File: src/rtl/xor_stream_decoder.sv
// Unmasks a 16-bit word stream with a per-frame Galois LFSR keystream: 1-cycle latency, single output register.
// Backpressure: in_ready drops whenever the held output is not being taken. Optional checksum port via XOR_DEC_CHECKSUM_EN.
module xor_stream_decoder #(
    parameter int               WIDTH        = 16,
    parameter logic [WIDTH-1:0] SEED_DEFAULT = 16'hACE1,
    parameter logic [WIDTH-1:0] TAPS         = 16'hB400
) (
    input  logic             clk,
    input  logic             rst,
    input  logic             seed_load,
    input  logic [WIDTH-1:0] seed_in,
    input  logic [WIDTH-1:0] frame_len,
    input  logic             start,
    input  logic             in_valid,
    input  logic [WIDTH-1:0] in_data,
    output logic             in_ready,
    output logic             out_valid,
    output logic [WIDTH-1:0] out_data,
    output logic             out_last,
    input  logic             out_ready,
    output logic             busy,
    output logic             done
`ifdef XOR_DEC_CHECKSUM_EN
    ,
    output logic [WIDTH-1:0] checksum
`endif
);

    localparam logic [1:0] IDLE  = 2'd0;
    localparam logic [1:0] RUN   = 2'd1;
    localparam logic [1:0] DRAIN = 2'd2;
    localparam logic [1:0] DONE  = 2'd3;

    logic [1:0]       state_q, state_d;
    logic [WIDTH-1:0] seed_q, seed_d;
    logic [WIDTH-1:0] key_q, key_d;
    logic [WIDTH-1:0] count_q, count_d;
    logic [WIDTH-1:0] len_q, len_d;
    logic [WIDTH-1:0] out_data_q, out_data_d;
    logic             out_valid_q, out_valid_d;
    logic             out_last_q, out_last_d;
`ifdef XOR_DEC_CHECKSUM_EN
    logic [WIDTH-1:0] csum_q, csum_d;
`endif

    logic [WIDTH-1:0] seed_sel;
    logic [WIDTH-1:0] key_next;
    logic [WIDTH-1:0] plain;
    logic             in_hs;
    logic             out_hs;

    assign seed_sel = (seed_in == '0) ? SEED_DEFAULT : seed_in;
    assign key_next = (key_q >> 1) ^ (key_q[0] ? TAPS : '0);
    assign plain    = in_data ^ key_q;

    // Ready is combinational from out_ready so a full-rate stream needs only the one output register.
    assign in_ready = (state_q == RUN) && (!out_valid_q || out_ready) && (count_q < len_q);
    assign in_hs    = in_valid && in_ready;
    assign out_hs   = out_valid_q && out_ready;

    always_comb begin
        state_d     = state_q;
        seed_d      = seed_q;
        key_d       = key_q;
        count_d     = count_q;
        len_d       = len_q;
        out_data_d  = out_data_q;
        out_valid_d = out_valid_q;
        out_last_d  = out_last_q;
`ifdef XOR_DEC_CHECKSUM_EN
        csum_d      = csum_q;
`endif
        case (state_q)
            IDLE: begin
                if (seed_load) begin
                    seed_d = seed_sel;
                end
                if (start) begin
                    len_d   = frame_len;
                    key_d   = seed_load ? seed_sel : seed_q;
                    count_d = '0;
                    state_d = (frame_len != '0) ? RUN : DONE;
`ifdef XOR_DEC_CHECKSUM_EN
                    csum_d  = '0;
`endif
                end
            end
            RUN: begin
                if (in_hs) begin
                    out_data_d  = plain;
                    out_valid_d = 1'b1;
                    out_last_d  = (count_q == len_q - 16'd1);
                    count_d     = count_q + 16'd1;
                    key_d       = key_next;
`ifdef XOR_DEC_CHECKSUM_EN
                    csum_d      = csum_q ^ plain;
`endif
                    if (count_q == len_q - 16'd1) begin
                        state_d = DRAIN;
                    end
                end else if (out_hs) begin
                    out_valid_d = 1'b0;
                    out_last_d  = 1'b0;
                end
            end
            DRAIN: begin
                if (out_hs) begin
                    out_valid_d = 1'b0;
                    out_last_d  = 1'b0;
                    state_d     = DONE;
                end
            end
            default: begin
                state_d = IDLE;
            end
        endcase
    end

    always_ff @(posedge clk) begin
        if (rst) begin
            state_q     <= IDLE;
            seed_q      <= SEED_DEFAULT;
            key_q       <= SEED_DEFAULT;
            count_q     <= '0;
            len_q       <= '0;
            out_data_q  <= '0;
            out_valid_q <= 1'b0;
            out_last_q  <= 1'b0;
`ifdef XOR_DEC_CHECKSUM_EN
            csum_q      <= '0;
`endif
        end else begin
            state_q     <= state_d;
            seed_q      <= seed_d;
            key_q       <= key_d;
            count_q     <= count_d;
            len_q       <= len_d;
            out_data_q  <= out_data_d;
            out_valid_q <= out_valid_d;
            out_last_q  <= out_last_d;
`ifdef XOR_DEC_CHECKSUM_EN
            csum_q      <= csum_d;
`endif
        end
    end

    assign out_valid = out_valid_q;
    assign out_data  = out_data_q;
    assign out_last  = out_last_q;
    assign busy      = (state_q != IDLE);
    assign done      = (state_q == DONE);
`ifdef XOR_DEC_CHECKSUM_EN
    assign checksum  = csum_q;
`endif

endmodule

File: config.mk
export PLATFORM = ihp-sg13g2
export DESIGN_NAME = xor_stream_decoder
export DESIGN_NICKNAME = d
export VERILOG_FILES = /design/src/rtl/xor_stream_decoder.sv
export SDC_FILE = /design/constraint.sdc
export NUM_CORES = 1
export LEC_CHECK = 0
export BUFFER_PORTS_ARGS = -buffer_cell sg13g2_buf_2
export CAP_MARGIN = 20
export CORE_AREA = 20 20 141 233
export CTS_CLUSTER_SIZE = 5
export DETAILED_ROUTE_END_ITERATION = 16
export DIE_AREA = 0 0 161 253
export PLACE_DENSITY = 0.69
export SETUP_SLACK_MARGIN = 0.5
export SYNTH_ARGS = -nofsm -noshare
export SYNTH_HDL_FRONTEND = slang
export SYNTH_SLANG_ARGS = --single-unit
File: constraint.sdc
create_clock -name clk -period 1.65 [get_ports clk]
set_clock_uncertainty 0.15 [all_clocks]
set_input_delay 0.0825 -clock clk [delete_from_list [all_inputs] [get_ports clk]]
set_output_delay 0.0825 -clock clk [all_outputs]
set_load 0.005 [all_outputs]
==> results.toml, run 1 <==
[sta]
whs_ns = 0.02016
min_period_over_period_pct = 112.6
rsz0062_at_grt = "true"
slew_viol_final = 0
relSlewSlack_pct = 83.96
period_needed_ns = 1.857
worst_slack_ns = -0.2071
hold_viol = 0
drv_fanout = 1
worst_slew_pin_slew_ns = 0.4022
fmax_mhz = 538.5
setup_violations = 53

[synth]
ys_ff_latch = 84
yosysSeqAreaShare_pct = 40.28
synth_area_leaders = "dfrbpq_1, a21oi_1, nand2_1"
syn_area_mm2 = 0.01022
avgSynthCellArea_um2 = 14.27
synth_warnings = 1
netlist.area_leader.share_pct = 40.28
synth_cell_type_count = 34
ys.flop_type = "dfrbpq_1"
syn_inst = 716
yosys.cell_count.top_type = "dfrbpq_1"
synth_common_cells = "dfrbpq_1, a21oi_1, nand2_1, nor2_1, nor3_1"
synth_top_area_cell = "dfrbpq_1"

[pwr]
irDropWorstVdd_v = 0.02214
internal_power_w = 0.004928
clock_power_share_pct = 34.9
pwr-share-comb_pct = 18.0
power_w = 0.006240
power.switching_w = 0.001311
p_per_area_mw_per_mm2 = 423.0
seqPwrFrac_pct = 47.1
leakagePower_nw = 746.5
swShare_pct = 21.01

[clock_tree]
clk_latency_ns = 0.30
cts.sinks = 84
cts_tree = "built"
numCtsBuffers = 17
h-tree-depth = 4
clkTransAtPathRegs_ns = 0.03
cts_buffer_depth = 2
cts_root_buffer = "buf_8"

[layout]
layout-drive-gt1-share_pct = 19.26
antenna_cells = 0
final_nets = 1124
utilization_pct = 58.88
final_cell_count_no_fill = 1080
final_area_mm2 = 0.01475
num-fill-cells = 1365
area_delta_synth_final_pct = 44.39

[status]
status = "complete, but fails checks"
violations = "max-fanout violations, negative setup slack"

[critical_path]
start_kind = "flip-flop"
r2r_setup_slack_ns = -0.21
required_ns = 1.68
worst-setup-path-type = "flip-flop to flip-flop"
worstPathArrival_ns = 1.89
reg2regPathDepth = 13
path_max_fanout = 5
endpoint_kind = "flip-flop"
r2r_start = "len_q[0]"
r2r-end = "count_q[12]"
startpoint = "len_q[0]"

[routing]
via_per_inst = 5.994
wl_mm = 27.46
drc = 0
first_pass_iters = 5
ant_nets = 0
avgRoutedWirePerCell_um = 25.43
initialDrtViolationCount = 474
vias = 6474

[global_routing]
grt.overflow.total = 0
antenna_found_initial = 0
grt_pass1_wl_mm = 39.84
grt_util_all_layers_pct = 8.715
grt_max_degree = 17
grt_pass1_vias = 5879

[place]
dpl.hpwl_mm = 20.66
dpl.cell_count = 981
gp_congestion = 0.5361
place_area_mm2 = 0.01229
port_buffers = 74

[hold_path]
min-delay-start = "seed_in[3]"
min_path_cells = 6
hold_path.class = "input port to flip-flop"
min_to = "seed_q[3]"

[floorplan]
ioPinCount = 75
core_mm2 = 0.02505
die_h_um = 253
die_w_um = 161
well_tap_count = 0
dieArea_mm2 = 0.04073
initial_core_util_pct = 40.78
std_cell_rows = 55

[run]
cap_violations = 0
how the worst max path moves through the flow:
stage,end,slack (ns),cells after the start
after floorplan,key_q[10],-0.03,12
after global placement,out_data[4],-0.1,10
after detailed placement,out_data[3],-0.12,10
after CTS,in_ready,-0.21,11
after global routing,in_ready,-0.28,11
final,count_q[12],-0.21,13
state kept, by name, indices dropped and copies added (netlist names):
signal / cells
len_q: 16
seed_q: 16
state_q: 2
out_last: 1
count_q: 16
key_q: 16
out_valid: 1
out_data: 16
cell usage in the layout, fill, tap and decap left out, types with 15 or more instances in the layout:
cell type	instances
buf_1	147
buf_2	93
tiehi	84
dfrbpq_1	76
a21oi_1	67
nor2_1	61
nand2_1	53
nor3_1	40
dlygate4sd3_1	40
or2_1	36
inv_1	28
o21ai_1	27
nand3_1	26
nor2b_1	24
xor2_1	23
buf_8	22
buf_16	21
a221oi_1	19
mux2_1	18
nand4_1	16
and2_1	16
nand2_2	16
nor3_2	15
per-stage QoR:
step | setup TNS (ns) | setup slack (ns)
floorplan | -0.2497 | -0.02504
global placement | -2.785 | -0.09623
detailed placement | -3.328 | -0.1191
CTS | -8.310 | -0.2143
global route | -11.78 | -0.2782
finish | -7.169 | -0.2071
area by class of cell:
cell class	count	area, um2	area share [%]
Clock buffer	17	749.3	5.081
Clock inverter	12	65.32	0.4429
Inverter	19	119.8	0.8119
Multi-Input combinational cell	551	5688	38.57
Sequential cell	84	4130	28.00
Tie cell	84	609.6	4.133
Timing Repair Buffer	313	3387	22.97
per-layer routing:
metal | wire (um) | share of wire [%] | GRT usage [%] | vias up
Metal1 | - | - | - | 3199
Metal2 | 15590 | 57 | 26.09 | 2934
Metal3 | 9163 | 33 | 10.34 | 336
Metal4 | 2670 | 9.7 | 0.3069 | 5
Metal5 | 38 | 0.14 | 0 | -
critical path, stage by stage, from the launching register on:
cell	delay, ns
dfrbpq_1	0.18
nor2b_1	0.08
a221oi_1	0.14
buf_2	0.12
nor4_2	0.04
or4_1	0.21
o21ai_1	0.10
buf_2	0.12
inv_4	0.04
buf_8	0.07
buf_2	0.11
buf_8	0.09
a221oi_1	0.18
nand3b_1	0.11
cells by family after synthesis:
| family | count (synthesis) | share of synthesized area [%] |
|---|---|---|
| xor gates and xnor gates | 28 | 3.979 |
| and+or+nand+nor | 369 | 32.31 |
| muxes | 18 | 3.197 |
| other | 1 | 0.07105 |
| DFF | 84 | 40.28 |
| AOI/OAI and AO/OA | 136 | 13.39 |
| buffers and inverters | 80 | 6.767 |
timing repair:
item / in CTS / in global routing
setup buffers: 11 / 19
pin swaps: 7 / 35
resized for setup: 36 / 89
setup endpoints to repair: 85 / 78
hold buffers: 39 / 1
hold endpoints to repair: 39 / 1
power groups by stage:
stage | clock, W | combinational [W] | sequential, W
after detailed placement | 0 | 0.000819 | 0.00296
after global routing | 0.00229 | 0.00120 | 0.00295
after floorplan | 0 | 0.000504 | 0.00294
after CTS | 0.00221 | 0.000934 | 0.00294
after global placement | 0 | 0.000808 | 0.00296
final | 0.00218 | 0.00112 | 0.00294
(Power assumes the default switching activity.)
==> inputs of run 2 (changes only) <==
- REMOVE_ABC_BUFFERS: unset -> 1
==> results.toml, run 2 (synthesized netlist as in run 1, its figures left out) <==
[status]
status = "complete, but fails checks"
violations = "max-fanout violations, negative setup slack"

[pwr]
internal_power_w = 0.004976
leakagePower_nw = 732.5
swShare_pct = 20.63
power.switching_w = 0.001294
pwr-share-comb_pct = 18.4
clock_power_share_pct = 34.6
seqPwrFrac_pct = 46.9
irDropWorstVdd_v = 0.007069
p_per_area_mw_per_mm2 = 417.3

[place]
port_buffers = 74
dp_slack_ns = -0.1523
dpl.hpwl_mm = 19.64
dpl.cell_count = 976
gp_congestion = 0.5249

[floorplan]
well_tap_count = 0
initial_core_util_pct = 40.78
dieArea_mm2 = 0.04073
die_w_um = 161
std_cell_rows = 55
core_mm2 = 0.02505
ioPinCount = 75
die_h_um = 253

[routing]
via_per_inst = 5.818
initialDrtViolationCount = 451
avgRoutedWirePerCell_um = 24.29
vias = 6283
first_pass_iters = 5
wl_mm = 26.23
drc = 0
ant_nets = 0

[clock_tree]
h-tree-depth = 4
cts_buffer_depth = 2
cts_tree = "built"
clkTransAtPathRegs_ns = 0.03
numCtsBuffers = 17
clk_latency_ns = 0.30
cts.sinks = 84
cts_root_buffer = "buf_8"

[layout]
final_nets = 1124
final_cell_count_no_fill = 1080
layout_commonest_cell = "buf_1"
num-fill-cells = 1365
most-common-layout-cells = "buf_1, buf_2, tiehi"
area_delta_synth_final_pct = 47.09
seqCellArea_mm2 = 0.004128
layout-drive-gt1-share_pct = 19.54
antenna_cells = 0
multi_input_area_mm2 = 0.005670

[critical_path]
startpoint = "len_q[15]"
worstPathArrival_ns = 1.88
start_kind = "flip-flop"
r2r_start = "len_q[15]"
required_ns = 1.67
path_delay_family = "simple AND/OR/NAND/NOR gates"
worstPathCellList = "xor2_1, nand3b_1, or2_1, or4_1, o21ai_1, buf_4, inv_8, buf_2, a21oi_2, buf_8, mux2_1"
path_buf_inv = 4
path_max_fanout = 8
crit_slowest_cell = "or4_1"
worst-setup-path-type = "flip-flop to flip-flop"
max_stage_delay_ns = 0.21
endpoint_kind = "flip-flop"

[sta]
drv_fanout = 1
fmax_mhz = 540.3
rsz0062_at_grt = "true"
worst_slack_ns = -0.2008
worst_slew_pin_slew_ns = 0.3558
min_period_over_period_pct = 112.2
hold_viol = 0
setup_violations = 53
period_needed_ns = 1.851
relSlewSlack_pct = 85.81
slew_viol_final = 0

[global_routing]
grt_util_all_layers_pct = 8.558
antenna_found_initial = 0
grt_max_degree = 17
grt_pass1_vias = 5934
grt_pass1_wl_mm = 39.92
grt.overflow.total = 0

[hold_path]
min-delay-start = "rst"
hold_path.class = "input port to flip-flop"

[run]
cap_violations = 0
[run 2: timing repair]
item | 4_1_cts | 5_1_grt
setup endpoints to repair | 84 | 79
resized for setup | 68 | 68
pin swaps | 15 | 21
setup buffers | 12 | 11
hold endpoints to repair | 51 | 0
hold buffers | 52 | 0
[run 2: worst paths after layout]
check                           cells past startpoint            to  slack, ns
worst max-delay path                               11     key_q[14]      -0.20
worst min-delay path                                3    seed_q[10]       0.03
worst max register to register                     11     key_q[14]      -0.20
worst min register to register                      2  out_data[12]       0.15
[run 2: tightest hold or removal path, delay by kind of cell]
| kind | cells | cell delay [ns] |
|---|---|---|
| and+or+nand+nor | 1 | 0.11 |
| buffers and inverters | 2 | 0.24 |
[run 2: per-stage QoR]
step / setup TNS, ns / area [um2] / utilization (%) / total power (W) / hold WS (ns)
global placement: -4.799 / 12320 / 49.18 / 0.003777 / 0.1111
CTS: -6.127 / 14500 / 57.88 / 0.006160 / 0.008021
floorplan: -49.48 / 10240 / - / 0.003363 / -0.01478
finish: -8.075 / 15030 / 59.99 / 0.006270 / 0.02639
global route: -13.97 / 15030 / 59.99 / 0.006470 / 0.03353
detailed placement: -5.383 / 12320 / 49.18 / 0.003790 / 0.1127
[run 2: power by group through the flow]
stage	Combinational [W]	Sequential [W]	Clock, W
CTS	0.00103	0.00294	0.00219
detailed placement	0.000828	0.00296	0
global route	0.00125	0.00295	0.00227
floorplan	0.000413	0.00295	0
finish	0.00116	0.00294	0.00217
global placement	0.000818	0.00296	0
[run 2: final cells by class]
cell class	instances	area share, %
Clock buffer	17	4.987
Inverter	19	0.8453
Multi-Input combinational cell	551	37.74
Timing Repair Buffer	313	24.47
Clock inverter	12	0.4347
Tie cell	84	4.057
Sequential cell	84	27.47
[run 2: metal layers]
| metal | vias to the layer above | GRT usage, % | wire length (um) |
|---|---|---|---|
| Metal1 | 3194 | - | - |
| Metal2 | 2766 | 24.63 | 14800 |
| Metal3 | 321 | 10.93 | 9336 |
| Metal4 | 2 | 0.2850 | 2082 |
| Metal5 | - | 0 | 17 |
==> inputs of run 3 (changes only) <==
- MAX_ROUTING_LAYER: unset -> Metal4
- SKIP_LAST_GASP: unset -> 1
==> results.toml, run 3 (synthesized netlist as in run 1, its figures left out) <==
[status]
status = "complete, but fails checks"
violations = "max-fanout violations, negative setup slack"

[routing]
avgRoutedWirePerCell_um = 23.88
vias = 6251
first_pass_iters = 5
drc = 0
via_per_inst = 5.793
ant_nets = 0
wl_mm = 25.77
initialDrtViolationCount = 382

[critical_path]
path_buf_inv = 5
worstPathArrival_ns = 1.89
max_stage_delay_ns = 0.21
r2r_setup_slack_ns = -0.20
crit_slowest_cell = "or4_1"
endpoint_kind = "flip-flop"
worst-setup-path-type = "flip-flop to flip-flop"
crit_top_cell = "buf_16"
reg2regPathDepth = 12
path_max_fanout = 8
worstSetupEndpoint = "count_q[11]"
worstPathCellList = "xor2_1, nand3b_1, or2_1, or4_1, o21ai_1, buf_4, inv_8, buf_2, buf_16, buf_16, a221oi_1, or3_1"
r2r_start = "len_q[15]"
startpoint = "len_q[15]"
r2r-end = "count_q[11]"
path_delay_family = "simple AND/OR/NAND/NOR gates"
start_kind = "flip-flop"
required_ns = 1.69
cp.depth = 12

[layout]
area_delta_synth_final_pct = 44.92
multi_input_area_mm2 = 0.005550
num-fill-cells = 1381
seqCellArea_mm2 = 0.004126
antenna_cells = 0
layout-drive-gt1-share_pct = 16.87
layout_commonest_cell = "buf_1"
utilization_pct = 59.10
final_nets = 1123
most-common-layout-cells = "buf_1, buf_2, tiehi"

[global_routing]
grt_pass1_vias = 5923
grt_pass1_wl_mm = 39.56
grt_max_degree = 17
use_metal4_pct = 0.2850
grt_util_all_layers_pct = 11.76
metal3_usage_pct = 10.89
antenna_found_initial = 0
grt.overflow.total = 0
grt_use_metal2_pct = 24.34
grt.busiest_layer = "Metal2"

[floorplan]
ioPinCount = 75
die_h_um = 253
core_mm2 = 0.02505
die_w_um = 161
initial_core_util_pct = 40.78
std_cell_rows = 55
dieArea_mm2 = 0.04073
well_tap_count = 0

[pwr]
p_per_area_mw_per_mm2 = 420.5
pwr-share-comb_pct = 18.0
seqPwrFrac_pct = 47.2
clock_power_share_pct = 34.8
irDropWorstVdd_v = 0.007673
swShare_pct = 20.39
power_w = 0.006225
internal_power_w = 0.004955
leakagePower_nw = 741.7
power.switching_w = 0.001269

[sta]
drv_fanout = 1
min_period_over_period_pct = 112.2
setup_violations = 53
hold_viol = 0
relSlewSlack_pct = 86.56
whs_ns = 0.02496
slew_viol_final = 0
fmax_mhz = 540.1
worst_slew_pin_slew_ns = 0.3370
worst_slack_ns = -0.2014
period_needed_ns = 1.851
rsz0062_at_grt = "true"

[place]
port_buffers = 74
dpl.hpwl_mm = 19.64
gp_congestion = 0.6517

[clock_tree]
clkTransAtPathRegs_ns = 0.03
cts_root_buffer = "buf_8"
h-tree-depth = 4
cts_buffer_depth = 2
clk_latency_ns = 0.30
numCtsBuffers = 17
cts.sinks = 84
cts_tree = "built"

[hold_path]
hold_path.class = "input port to flip-flop"

[run]
cap_violations = 0
## run 3: cell types whose count changed in the layout (fill, tap and decap cells not counted), sizes merged
cell  before  now
buf      278  277
## run 3: through the flow
stage | area (um2) | setup TNS (ns) | setup WS (ns) | instances
5_1_grt | 14800 | -14.95 | -0.3291 | 1079
3_3_place_gp | 12320 | -4.799 | -0.1433 | 976
4_1_cts | 14430 | -6.127 | -0.1660 | 1069
3_5_place_dp | 12320 | -5.383 | -0.1523 | 976
6_report | 14800 | -8.584 | -0.2014 | 1079
2_1_floorplan | 10240 | -49.48 | -0.9859 | 738
## run 3: worst min-delay path by stage
stage                  start          end  slack [ns]  cells past startpoint
2_1_floorplan            rst     len_q[0]       -0.01                      1
3_3_place_gp   frame_len[10]    len_q[10]        0.11                      3
3_5_place_dp    frame_len[9]     len_q[9]        0.11                      3
4_1_cts             in_valid  out_data[8]       0.008                      4
5_1_grt                  rst   seed_q[10]        0.04                      3
6_report                 rst   seed_q[10]        0.02                      3
## run 3: cell type report
type	count	area share, %
multi-input combinational	551	37.49
sequential	84	27.87
timing repair buffer	312	24.16
clock buffer	17	5.062
tie	84	4.118
inverter	19	0.8579
clock inverter	12	0.4412
## run 3: worst reg2reg max path: cells and delay by family, from the launching register on
kind / cells / stage delay (ns)
flip-flops: 1 / 0.18
AND/OR/NAND/NOR: 4 / 0.64
XOR/XNOR: 1 / 0.11
AO/OA/AOI/OAI: 2 / 0.26
buffers and inverters: 5 / 0.40
## run 3: power by group through the flow
stage | sequential [W] | combinational, W | clock [W]
2_1_floorplan | 0.00295 | 0.000413 | 0
3_3_place_gp | 0.00296 | 0.000818 | 0
3_5_place_dp | 0.00296 | 0.000828 | 0
4_1_cts | 0.00294 | 0.00101 | 0.00219
5_1_grt | 0.00295 | 0.00121 | 0.00227
6_report | 0.00294 | 0.00112 | 0.00217
## run 3: routing by layer
layer   wire (um)  share of wire (%)  vias to the layer above
Metal1          -                  -                     3198
Metal2      14340                 56                     2742
Metal3       9267                 36                      311
Metal4       2156                8.4                        0
Metal5          0                  0                        -
## run 3: repair_timing
action | in CTS | in global routing
resized for setup | 64 | 38
setup buffers | 12 | 10
hold buffers | 52 | 0
endpoints found under the setup margin | 84 | 80
pin swaps | 15 | 19
hold endpoints to repair | 51 | 0
